===== config.mk =====
export PLATFORM = asap7
export DESIGN_NAME = multdiv_issue_ctrl
export DESIGN_NICKNAME = d
export VERILOG_FILES = /design/src/rtl/multdiv_issue_ctrl.sv
export SDC_FILE = /design/constraint.sdc
export NUM_CORES = 1
export LEC_CHECK = 0
export BUFFER_PORTS_ARGS = -buffer_cell BUFx2_ASAP7_75t_R
export CAP_MARGIN = 0
export CORE_MARGIN = 2
export CORE_UTILIZATION = 50
export CORNER = BC
export CTS_CLUSTER_SIZE = 12
export DETAILED_ROUTE_END_ITERATION = 8
export PLACE_DENSITY_LB_ADDON = 0.08
export SETUP_SLACK_MARGIN = 30.0
export SKIP_LAST_GASP = 1
export SLEW_MARGIN = 20
export SYNTH_ARGS = -nofsm -noshare
export SYNTH_HDL_FRONTEND = slang
export SYNTH_SLANG_ARGS = --single-unit

===== constraint.sdc =====
# times in ps, capacitances in fF
create_clock -name clock -period 562 [get_ports clock]
set_input_delay 28.1 -clock clock [delete_from_list [all_inputs] [get_ports clock]]
set_output_delay 28.1 -clock clock [all_outputs]
set_load 2 [all_outputs]

===== src/rtl/multdiv_issue_ctrl.sv =====
// multdiv_issue_ctrl: pipeline-side initiator for the multi-cycle multiply/divide
// unit. Holds one request, fires a single start pulse with stable operands,
// stalls upstream until the unit answers (or the watchdog fires) and produces
// exactly one register-file writeback per completed operation.
module multdiv_issue_ctrl #(
  parameter int unsigned RSTATUS_REG = 30,
  parameter int unsigned EXC_MULT    = 4,
  parameter int unsigned EXC_DIV     = 5,
  parameter int unsigned EXC_TIMEOUT = 6,
  parameter int unsigned TIMEOUT     = 48
) (
  input  logic        clock,
  input  logic        ctrl_reset_n,
  input  logic        op_valid,
  input  logic        op_is_div,
  input  logic [31:0] op_a,
  input  logic [31:0] op_b,
  input  logic [4:0]  op_rd,
  output logic        op_ready,
  input  logic        abort,
  output logic        ctrl_MULT,
  output logic        ctrl_DIV,
  output logic [31:0] data_operandA,
  output logic [31:0] data_operandB,
  input  logic [31:0] data_result,
  input  logic        data_exception,
  input  logic        data_resultRDY,
  output logic        stall,
  output logic        wb_valid,
  output logic [4:0]  wb_rd,
  output logic [31:0] wb_data,
  output logic [5:0]  busy_cycles
);

  typedef enum logic [1:0] {IDLE, ISSUE, WAIT, WB} state_t;

  localparam logic [4:0]  STATUS_RD    = 5'(RSTATUS_REG);
  localparam logic [31:0] MULT_CODE    = 32'(EXC_MULT);
  localparam logic [31:0] DIV_CODE     = 32'(EXC_DIV);
  localparam logic [31:0] TIMEOUT_CODE = 32'(EXC_TIMEOUT);
  localparam logic [5:0]  TIMEOUT_CNT  = 6'(TIMEOUT);
  localparam logic [5:0]  BUSY_MAX     = 6'd63;

  state_t      state_q, state_d;
  logic [31:0] a_q, a_d;
  logic [31:0] b_q, b_d;
  logic [4:0]  rd_q, rd_d;
  logic        is_div_q, is_div_d;
  logic [5:0]  busy_q, busy_d;
  logic [4:0]  wb_rd_q, wb_rd_d;
  logic [31:0] wb_data_q, wb_data_d;
  logic [5:0]  busy_inc;

  // Operands go straight from the latched request so they are stable through
  // the start pulse and remain visible until the next accept.
  assign data_operandA = a_q;
  assign data_operandB = b_q;
  assign busy_cycles   = busy_q;
  assign wb_rd         = wb_rd_q;
  assign wb_data       = wb_data_q;

  // State and datapath registers; reset drops any in-flight op silently.
  always_ff @(posedge clock or negedge ctrl_reset_n) begin
    if (!ctrl_reset_n) begin
      state_q   <= IDLE;
      a_q       <= '0;
      b_q       <= '0;
      rd_q      <= '0;
      is_div_q  <= 1'b0;
      busy_q    <= '0;
      wb_rd_q   <= '0;
      wb_data_q <= '0;
    end else begin
      state_q   <= state_d;
      a_q       <= a_d;
      b_q       <= b_d;
      rd_q      <= rd_d;
      is_div_q  <= is_div_d;
      busy_q    <= busy_d;
      wb_rd_q   <= wb_rd_d;
      wb_data_q <= wb_data_d;
    end
  end

  // Next-state and output decode; abort beats RDY, and RDY beats the watchdog.
  always_comb begin
    state_d   = state_q;
    a_d       = a_q;
    b_d       = b_q;
    rd_d      = rd_q;
    is_div_d  = is_div_q;
    busy_d    = busy_q;
    wb_rd_d   = wb_rd_q;
    wb_data_d = wb_data_q;
    op_ready  = 1'b0;
    ctrl_MULT = 1'b0;
    ctrl_DIV  = 1'b0;
    stall     = 1'b1;
    wb_valid  = 1'b0;
    busy_inc  = (busy_q == BUSY_MAX) ? busy_q : busy_q + 6'd1;

    case (state_q)
      IDLE: begin
        stall    = 1'b0;
        op_ready = ~abort;
        if (op_valid && !abort) begin
          a_d      = op_a;
          b_d      = op_b;
          rd_d     = op_rd;
          is_div_d = op_is_div;
          state_d  = ISSUE;
        end
      end
      ISSUE: begin
        ctrl_DIV  = is_div_q;
        ctrl_MULT = ~is_div_q;
        busy_d    = '0;
        state_d   = abort ? IDLE : WAIT;
      end
      WAIT: begin
        busy_d = busy_inc;
        if (abort) begin
          state_d = IDLE;
        end else if (data_resultRDY) begin
          state_d = WB;
          if (data_exception) begin
            wb_rd_d   = STATUS_RD;
            wb_data_d = is_div_q ? DIV_CODE : MULT_CODE;
          end else begin
            wb_rd_d   = rd_q;
            wb_data_d = data_result;
          end
        end else if (busy_inc >= TIMEOUT_CNT) begin
          state_d   = WB;
          wb_rd_d   = STATUS_RD;
          wb_data_d = TIMEOUT_CODE;
        end
      end
      WB: begin
        wb_valid = 1'b1;
        state_d  = IDLE;
      end
      default: begin
        state_d = IDLE;
      end
    endcase
  end

endmodule


==> impl_metrics.env, run 1 <==
export IMPL_status="finished, violations left"
export IMPL_violations="negative hold slack"
export IMPL_core_um2=142.4
export IMPL_syn_instance_count=486
export IMPL_ff2ff_setup_slack_ps=279
export IMPL_synth_area_top_cells="DFFASRHQNx1 (60%), AO21x1 (9.3%), NOR2x1 (8.8%)"
export IMPL_synth_warnings=1
export IMPL_grt_setup_unrepaired="false"
export IMPL_yosysSeqAreaShare_pct=59.99
export IMPL_cpPeakStageDelay_ps=101
export IMPL_power_density_nw_per_um2=9884
export IMPL_relSlewSlack_pct=35.84
export IMPL_cts_root_buf="BUFx4"
export IMPL_pwr_share_clk_pct=35.2
export IMPL_wl_mm=2.067
export IMPL_cp_top_family="simple AND/OR/NAND/NOR gates"
export IMPL_drive_gt1_share_pct=46.29
export IMPL_cts_sinks=115
export IMPL_power_frac_seq_pct=35.4
export IMPL_die_h_um=16.06
export IMPL_rr_endpoint="wb_data[6]"
export IMPL_dieArea_um2=257.8
export IMPL_end_kind="register"
export IMPL_grt_pass1_wl_mm=3.188
export IMPL_setup_viol=0
export IMPL_placedInstanceArea_um2=93.91
export IMPL_p_sw_uw=328.4
export IMPL_cap_violations=0
export IMPL_cts_made_buffers=17
export IMPL_async_flop_share_pct=100.0
export IMPL_start_kind="register"
export IMPL_area_growth_pct=57.34
export IMPL_arrival_ps=336
export IMPL_ioPinCount=220
export IMPL_diodes=0
export IMPL_dpl_hpwl_mm=1.384
export IMPL_ir_worst_vdd_v=0.003291
export IMPL_clock_path_buffers=2
export IMPL_path_cells="INVx1 -> OR5x1 -> AO32x1"
export IMPL_synth_top_cell_area_share_pct=59.99
export IMPL_syn_avg_cell_area_um2=0.1495
export IMPL_grt_use_total_pct=9.525
export IMPL_cts_setup_buffers=0
export IMPL_yosysUniqueCellTypes=24
export IMPL_clock_latency_ps=61
export IMPL_ant_nets=0
export IMPL_timing_final_crit_share_pct=50.43
export IMPL_yosys_register_bits=115
export IMPL_row_count=44
export IMPL_timing_hold_ws_ps=-1.835
export IMPL_portBuffers=219
export IMPL_clk_pin_slew_worst_paths_ps=12
export IMPL_cp_max_fo=37
export IMPL_final_util_pct=80.28
export IMPL_vias=6548
export IMPL_yosys_area_top_type="DFFASRHQNx1"
export IMPL_cts_resized=0
export IMPL_p_comb_share_pct=29.4
export IMPL_dieWidth_um=16.06
export IMPL_grt_start_max_net_pins=141
export IMPL_internal_power_uw=801.7
export IMPL_nets=1122
export IMPL_final_area_um2=114.3
export IMPL_p_leak_uw=0.05234
export IMPL_slowest_stage="OR5x1"
export IMPL_htree_levels=4
export IMPL_initial_core_util_pct=51.02
export IMPL_tns_ps=0
export IMPL_grt_pass1_vias=6260
export IMPL_drt_iter0_markers=213
export IMPL_first_pass_iters=4
export IMPL_syn_area_um2=72.67
export IMPL_fin_skew_ps=3.945
export IMPL_min_period_ps=283.4
export IMPL_drc=0
export IMPL_finalMaxSlewViolations=0
export IMPL_timing_fmax_ghz=3.528
export IMPL_grt_overflow=0
export IMPL_synth_flop_cell="DFFASRHQNx1"
export IMPL_vias_per_cell=5.888
export IMPL_wl_per_cell_um=1.859
export IMPL_worst_hold_path_type="in2async"
export IMPL_crit_required_ps=615
export IMPL_swShare_pct=29.06
export IMPL_path_class="reg2reg"
export IMPL_worst_pin_slew_ps=205.3
export IMPL_r2r_start="state_q[0]"
export IMPL_finalHoldViolCount=2
export IMPL_cts_tree="built"
export IMPL_gp_congestion=0.5657
export IMPL_reg2reg_depth=3
export IMPL_crit_buf_inv=1
[metrics by stage]
step | instances | total power, uW | setup slack (ps)
floorplan | 600 | 581.9 | 363.8
global placement | 880 | 698.4 | 298.3
detailed placement | 880 | 702.9 | 295.8
CTS | 1093 | 1130 | 290.6
global route | 1112 | 1165 | 280.3
finish | 1112 | 1130 | 278.6
[how the worst max path moves through the flow]
stage / startpoint / endpoint / slack (ps) / cells after the start
floorplan: busy_cycles[2] / wb_data[29] / 364 / 6
global placement: busy_cycles[2] / wb_data[26] / 298 / 4
detailed placement: busy_cycles[2] / wb_data[19] / 296 / 4
CTS: state_q[0] / wb_data[19] / 291 / 3
global route: state_q[0] / wb_data[23] / 280 / 3
finish: state_q[0] / wb_data[6] / 279 / 3
[final cells by class]
cell class,count,area [um^2]
Inverter,115,5.030
Fill cell,628,28.08
Multi-Input combinational cell,226,21.49
Tie cell,115,5.030
Tap cell,88,2.566
Sequential cell,115,43.59
Clock buffer,29,5.628
Timing Repair Buffer,424,31.00
[power groups by stage]
stage	Combinational, uW	Sequential [uW]	Clock [uW]
floorplan	185	396	0
global route	351	404	411
finish	333	400	398
global placement	296	402	0
detailed placement	300	403	0
CTS	329	399	402
[sequential cells by signal, summed over array words and instances (netlist names)]
name,flops
data_operandB,32
is_div_q,1
wb_rd,5
rd_q,5
data_operandA,32
wb_data,32
busy_cycles,6
state_q,2
[synth_stat cells, drive strengths merged, types with 2 or more instances]
master     instances
NOR2              73
INV              115
MAJ                2
AO21              77
NAND2              5
AOI21              2
AND3               6
DFFASRHQN        115
OR2                3
AND2               8
AND4               2
BUF               29
AOI22              6
OA211              3
AO32              30
OA21               4
[placed cells by master (no fill, tap or decap)]
master,n
AOI21x1,2
AOI211x1,1
TIEHIx1,115
BUFx4,1
AO21x1,77
OA21x2,4
AND2x2,8
DFFASRHQNx1,115
MAJx2,2
AO32x1,30
NAND2x1,5
BUFx8,1
OA211x2,3
OR3x1,1
AND3x1,6
AOI22x1,6
OAI21x1,1
BUFx2,425
BUFx12,8
BUFx10,16
BUFx3,1
AND4x1,1
OR4x1,1
BUFx6f,1
AND4x2,1
OR5x1,1
NOR2x1,73
INVx1,115
OR2x2,3
[layer usage]
metal  wire length (um)  global-route usage, %  vias up
M1                    -                      -     2474
M4                  289                  5.537      129
M5                  118                  3.879        0
M7                    0                      0        -
M3                 1018                  19.12      572
M2                  641                  18.24     3373
M6                    0                      0        0
[timing repair]
item	4_1_cts	5_1_grt
hold buffers	184	19
setup endpoints to repair	0	0
hold endpoints to repair	102	10
[cells by family after synthesis]
logic type,after synthesis,synth area share (%)
buffers and inverters,144,10.39
AND/OR/NAND/NOR,100,12.14
adder cells (fa/ha/maj),2,0.3612
flip-flops,115,59.99
other,1,0.06019
AO/OA/AOI/OAI,124,17.05
No activity file was read; power rests on OpenSTA's default activity.
==> run 2, diff against run 1 <==
- CORE_UTILIZATION: 50 -> 46
- clock period: 562 -> 240 ps (I/O delays scaled with it)
==> run 2 against run 1 <==
  * The flow now finishes without violations
  * Global-route usage decreased by 0.41 points
  * Utilization increased by 3.9 points
  * Cell area increased by 12%
  * Critical endpoint is now data_operandA[1]
  * Largest power group is now combinational cells
==> impl_metrics.env, run 2 (synthesis gave the netlist of run 1 again) <==
export IMPL_finalMaxSlewViolations=0
export IMPL_cp_max_fo=62
export IMPL_final_instance_count_excl_fill=1293
export IMPL_whs_endpoint="data_operandA[22]"
export IMPL_start_kind="register"
export IMPL_clk_pin_slew_worst_paths_ps=12
export IMPL_ff2ff_setup_slack_ps=35
export IMPL_path_class="reg2reg"
export IMPL_ir_worst_vdd_v=0.006828
export IMPL_clock_latency_ps=60
export IMPL_core_um2=151.6
export IMPL_p_leak_uw=0.06075
export IMPL_most_common_layout_cells="BUFx2 (589), INVx1 (115), DFFASRHQNx1 (115), TIEHIx1 (115), AO21x1 (77)"
export IMPL_dr_wl_m3_mm=1.260
export IMPL_timing_hold_ws_ps=0.8966
export IMPL_arrival_ps=260
export IMPL_hold_depth=5
export IMPL_timing_fmax_ghz=4.877
export IMPL_cts_made_buffers=17
export IMPL_grt_use_total_pct=9.114
export IMPL_clock_path_buffers=2
export IMPL_vias=7646
export IMPL_wl_m2_um=740
export IMPL_wl_per_cell_um=1.964
export IMPL_dpl_hpwl_mm=1.442
export IMPL_ioPinCount=220
export IMPL_grt_start_max_net_pins=63
export IMPL_reg2reg_depth=6
export IMPL_htree_levels=4
export IMPL_setup_viol=0
export IMPL_crit_required_ps=295
export IMPL_r2r_start="state_q[1]"
export IMPL_grt_overflow=0
export IMPL_fin_skew_ps=3.259
export IMPL_drive_gt1_share_pct=54.28
export IMPL_worst_hold_path_type="in2reg"
export IMPL_power_density_nw_per_um2=21900
export IMPL_cts_sinks=115
export IMPL_cts_root_buf="BUFx4"
export IMPL_cts_tree="built"
export IMPL_finalHoldViolCount=0
export IMPL_dp_cells=891
export IMPL_placedInstanceArea_um2=94.81
export IMPL_rr_endpoint="data_operandA[1]"
export IMPL_timing_final_crit_share_pct=85.43
export IMPL_mostFrequentLayoutCell="BUFx2"
export IMPL_drt_iter0_markers=188
export IMPL_initial_core_util_pct=47.95
export IMPL_end_kind="register"
export IMPL_ant_nets=0
export IMPL_grt_pass1_wl_mm=3.227
export IMPL_power_uw=2794
export IMPL_dr_wl_m4_um=426
export IMPL_final_area_um2=127.6
export IMPL_area_growth_pct=75.54
export IMPL_min_from="op_a[22]"
export IMPL_cap_violations=0
export IMPL_die_h_um=16.57
export IMPL_tns_ps=0
export IMPL_dieArea_um2=274.5
export IMPL_relSlewSlack_pct=72.42
export IMPL_crit_start="state_q[1]"
export IMPL_status="finished, final reports clean"
export IMPL_drc=0
export IMPL_dieWidth_um=16.57
export IMPL_nets=1298
export IMPL_gp_congestion=0.5659
export IMPL_first_pass_iters=4
export IMPL_vias_per_cell=5.913
export IMPL_grt_setup_unrepaired="true"
export IMPL_portBuffers=219
export IMPL_grt_pass1_vias=6259
export IMPL_worst_pin_slew_ps=88.26
export IMPL_diodes=0
export IMPL_row_count=45
export IMPL_wl_mm=2.540
export IMPL_min_period_ps=205.0
-- run 2: cell types whose count changed in the layout (fill, tap and decap cells not counted), sizes merged --
cell  before  now
INV      115  120
BUF      453  627
-- run 2: critical path: stages, from the launching register on --
cell,delay [ps]
DFFASRHQNx1,43
BUFx3,24
AND4x2,38
BUFx12f,23
NOR2x1,16
AO21x1,19
BUFx2,14
-- run 2: worst max-delay path by stage --
| stage | endpoint | cells after the start | slack [ps] |
|---|---|---|---|
| final | data_operandA[1] | 6 | 35 |
| after global placement | wb_data[28] | 5 | 36 |
| after floorplan | wb_data[29] | 6 | 42 |
| after global routing | wb_data[1] | 6 | 30 |
| after detailed placement | wb_data[18] | 5 | 30 |
| after CTS | wb_data[18] | 5 | 36 |
-- run 2: power by group --
part | leakage (uW) | internal [uW] | total, uW | switching, uW
registers | 0.0130 | 824 | 935 | 111
logic | 0.0426 | 510 | 944 | 434
clock network | 0.00517 | 608 | 915 | 307
total | 0.0607 | 1940 | 2790 | 852
-- run 2: routing by layer --
metal,part of all wire [%],track usage [%]
M2,29,18.25
M3,50,17.11
M4,17,5.529
M5,4.4,4.138
M6,0,0
M7,0,0
-- run 2: per-stage QoR --
stage | util [%] | setup WS [ps]
floorplan | - | 41.82
global placement | 62.56 | 35.94
detailed placement | 62.56 | 30.43
CTS | 75.35 | 36.31
global route | 84.17 | 30.13
finish | 84.17 | 34.97
-- run 2: layout make-up --
class	count	area, um^2
Clock buffer	27	5.205
Clock inverter	5	0.3937
Fill cell	580	24.00
Inverter	115	5.030
Multi-Input combinational cell	226	21.49
Sequential cell	115	43.59
Tap cell	90	2.624
Tie cell	115	5.030
Timing Repair Buffer	600	44.19
-- run 2: timing repair --
| item | CTS | global route |
|---|---|---|
| pin swaps | 0 | 2 |
| hold buffers | 188 | 180 |
| setup buffers | 1 | 1 |
| setup endpoints to repair | 23 | 32 |
| gates resized for setup | 0 | 5 |
| hold endpoints to repair | 134 | 203 |
==> run 3, diff against run 2 <==
- BUFFER_PORTS_ARGS: -buffer_cell BUFx2_ASAP7_75t_R -> not set
- CORE_UTILIZATION: 46 -> 50
- DONT_BUFFER_PORTS: not set -> 1
==> run 3 against run 2 <==
  * Hold slack worse by 35 ps
  * Cell count down 21%
  * Routed wire length down 17%
  * The flow now finishes with violations (negative hold slack)
  * First-iteration DRC count up 14%
  * Highest routed layer unchanged
==> impl_metrics.env, run 3 (synthesis gave the netlist of run 1 again) <==
export IMPL_status="finished, violations left"
export IMPL_violations="negative hold slack"
export IMPL_grt_pass1_wl_mm=2.728
export IMPL_grt_start_max_net_pins=116
export IMPL_multi_input_area_um2=21.72
export IMPL_tns_ps=0
export IMPL_cp_max_fo=37
export IMPL_min_from="op_a[2]"
export IMPL_dpl_hpwl_mm=1.280
export IMPL_slowest_stage="DFFASRHQNx1"
export IMPL_finalHoldViolCount=58
export IMPL_placedInstanceArea_um2=78.73
export IMPL_arrival_ps=260
export IMPL_wl_per_cell_um=2.069
export IMPL_reg2reg_depth=5
export IMPL_finalWorstSetupSlack_ps=34.60
export IMPL_start_kind="register"
export IMPL_worst_hold_path_type="in2reg"
export IMPL_wl_m2_um=638
export IMPL_core_um2=142.4
export IMPL_cap_violations=0
export IMPL_path_class="reg2reg"
export IMPL_area_growth_pct=48.51
export IMPL_grt_pass1_vias=5040
export IMPL_clk_pin_slew_worst_paths_ps=10
export IMPL_r2r_start="busy_cycles[0]"
export IMPL_cts_root_buf="BUFx4"
export IMPL_power_density_nw_per_um2=22850
export IMPL_dr_wl_m4_um=328
export IMPL_drc=0
export IMPL_regArea_um2=43.59
export IMPL_dieWidth_um=16.06
export IMPL_die_h_um=16.06
export IMPL_first_pass_iters=4
export IMPL_cp_top_family="simple AND/OR/NAND/NOR gates"
export IMPL_ioPinCount=220
export IMPL_relSlewSlack_pct=9.423
export IMPL_most_common_layout_cells="BUFx2 (312), INVx1 (115), DFFASRHQNx1 (115), TIEHIx1 (115), AO21x1 (77)"
export IMPL_cts_sinks=115
export IMPL_drt_iter0_markers=215
export IMPL_fill_cells=614
export IMPL_min_period_ps=205.4
export IMPL_ant_nets=0
export IMPL_clock_latency_ps=61
export IMPL_vias_per_cell=6.281
export IMPL_finalMaxSlewViolations=0
export IMPL_worst_pin_slew_ps=289.8
export IMPL_mostFrequentLayoutCell="BUFx2"
export IMPL_gp_congestion=0.5769
export IMPL_htree_levels=4
export IMPL_crit_buf_inv=1
export IMPL_grt_overflow=0
export IMPL_rr_endpoint="wb_rd[0]"
export IMPL_drive_gt1_share_pct=41.16
export IMPL_ff2ff_setup_slack_ps=35
export IMPL_cpPeakStageDelay_ps=48
export IMPL_pre_cts_ws_ps=30.17
export IMPL_final_area_um2=107.9
export IMPL_wl_mm=2.102
export IMPL_p_leak_uw=0.04911
export IMPL_grt_use_total_pct=8.287
export IMPL_hold_depth=2
export IMPL_clock_path_buffers=2
export IMPL_crit_required_ps=294
export IMPL_dr_wl_m3_um=993
export IMPL_cts_made_buffers=17
export IMPL_path_cells="OR4x1 -> AND3x1 -> OR5x1 -> BUFx5 -> AO32x1"
export IMPL_fin_skew_ps=3.941
export IMPL_power_uw=2466
export IMPL_timing_fmax_ghz=4.869
export IMPL_whs_endpoint="data_operandA[2]"
export IMPL_ir_worst_vdd_v=0.006472
export IMPL_diodes=0
export IMPL_portBuffers=0
export IMPL_row_count=44
export IMPL_initial_core_util_pct=51.02
export IMPL_nets=1023
export IMPL_end_kind="register"
export IMPL_cts_tree="built"
export IMPL_timing_hold_ws_ps=-34.14
export IMPL_dieArea_um2=257.8
export IMPL_timing_final_crit_share_pct=85.58
export IMPL_setup_viol=0
export IMPL_vias=6382
export IMPL_grt_setup_unrepaired="false"
run 3: per-layer routing:
layer / global-route usage, % / part of all wire [%] / up-vias
M1: - / - / 2279
M7: 0 / 0 / -
M6: 0 / 0 / 0
M3: 15.02 / 47 / 638
M5: 4.299 / 6.7 / 0
M2: 16.22 / 30 / 3325
M4: 5.643 / 16 / 140
run 3: report_power, final:
group / switching [uW] / internal [uW] / total, uW
Clock: 307 / 538 / 845
Combinational: 358 / 326 / 684
Sequential: 112 / 825 / 937
Total: 776 / 1690 / 2470
run 3: final cells by class:
| class | count | area share, % |
|---|---|---|
| flip-flops and latches | 115 | 40.39 |
| repair buffers | 325 | 22.99 |
| multi-input cells | 226 | 20.13 |
| inverters | 115 | 4.661 |
| tie cells | 115 | 4.661 |
| clock buffers | 25 | 4.283 |
| well taps | 88 | 2.378 |
| clock inverters | 7 | 0.4999 |
run 3: worst max path at each step:
stage              startpoint  slack (ps)          end  depth (start not counted)
3_3_place_gp   busy_cycles[0]          31  wb_data[23]                          5
6_report       busy_cycles[0]          35     wb_rd[0]                          5
3_5_place_dp   busy_cycles[0]          30  wb_data[25]                          5
5_1_grt        busy_cycles[0]          32  wb_data[23]                          5
2_1_floorplan  busy_cycles[2]          42  wb_data[29]                          6
4_1_cts        busy_cycles[0]          33  wb_data[25]                          5
run 3: stage by stage:
step / hold WS [ps] / util, % / std cells
floorplan: -4.904 / - / 600
global placement: 2.947 / 55.28 / 666
detailed placement: 2.982 / 55.28 / 666
CTS: -37.91 / 66.34 / 840
global route: -36.95 / 75.78 / 1016
finish: -34.14 / 75.78 / 1016
run 3: repair_timing:
action	4_1_cts	5_1_grt
hold buffers	142	170
endpoints found under the setup margin	30	77
setup buffers	0	5
hold endpoints to repair	224	102
cloned	0	1
pin swaps	0	3
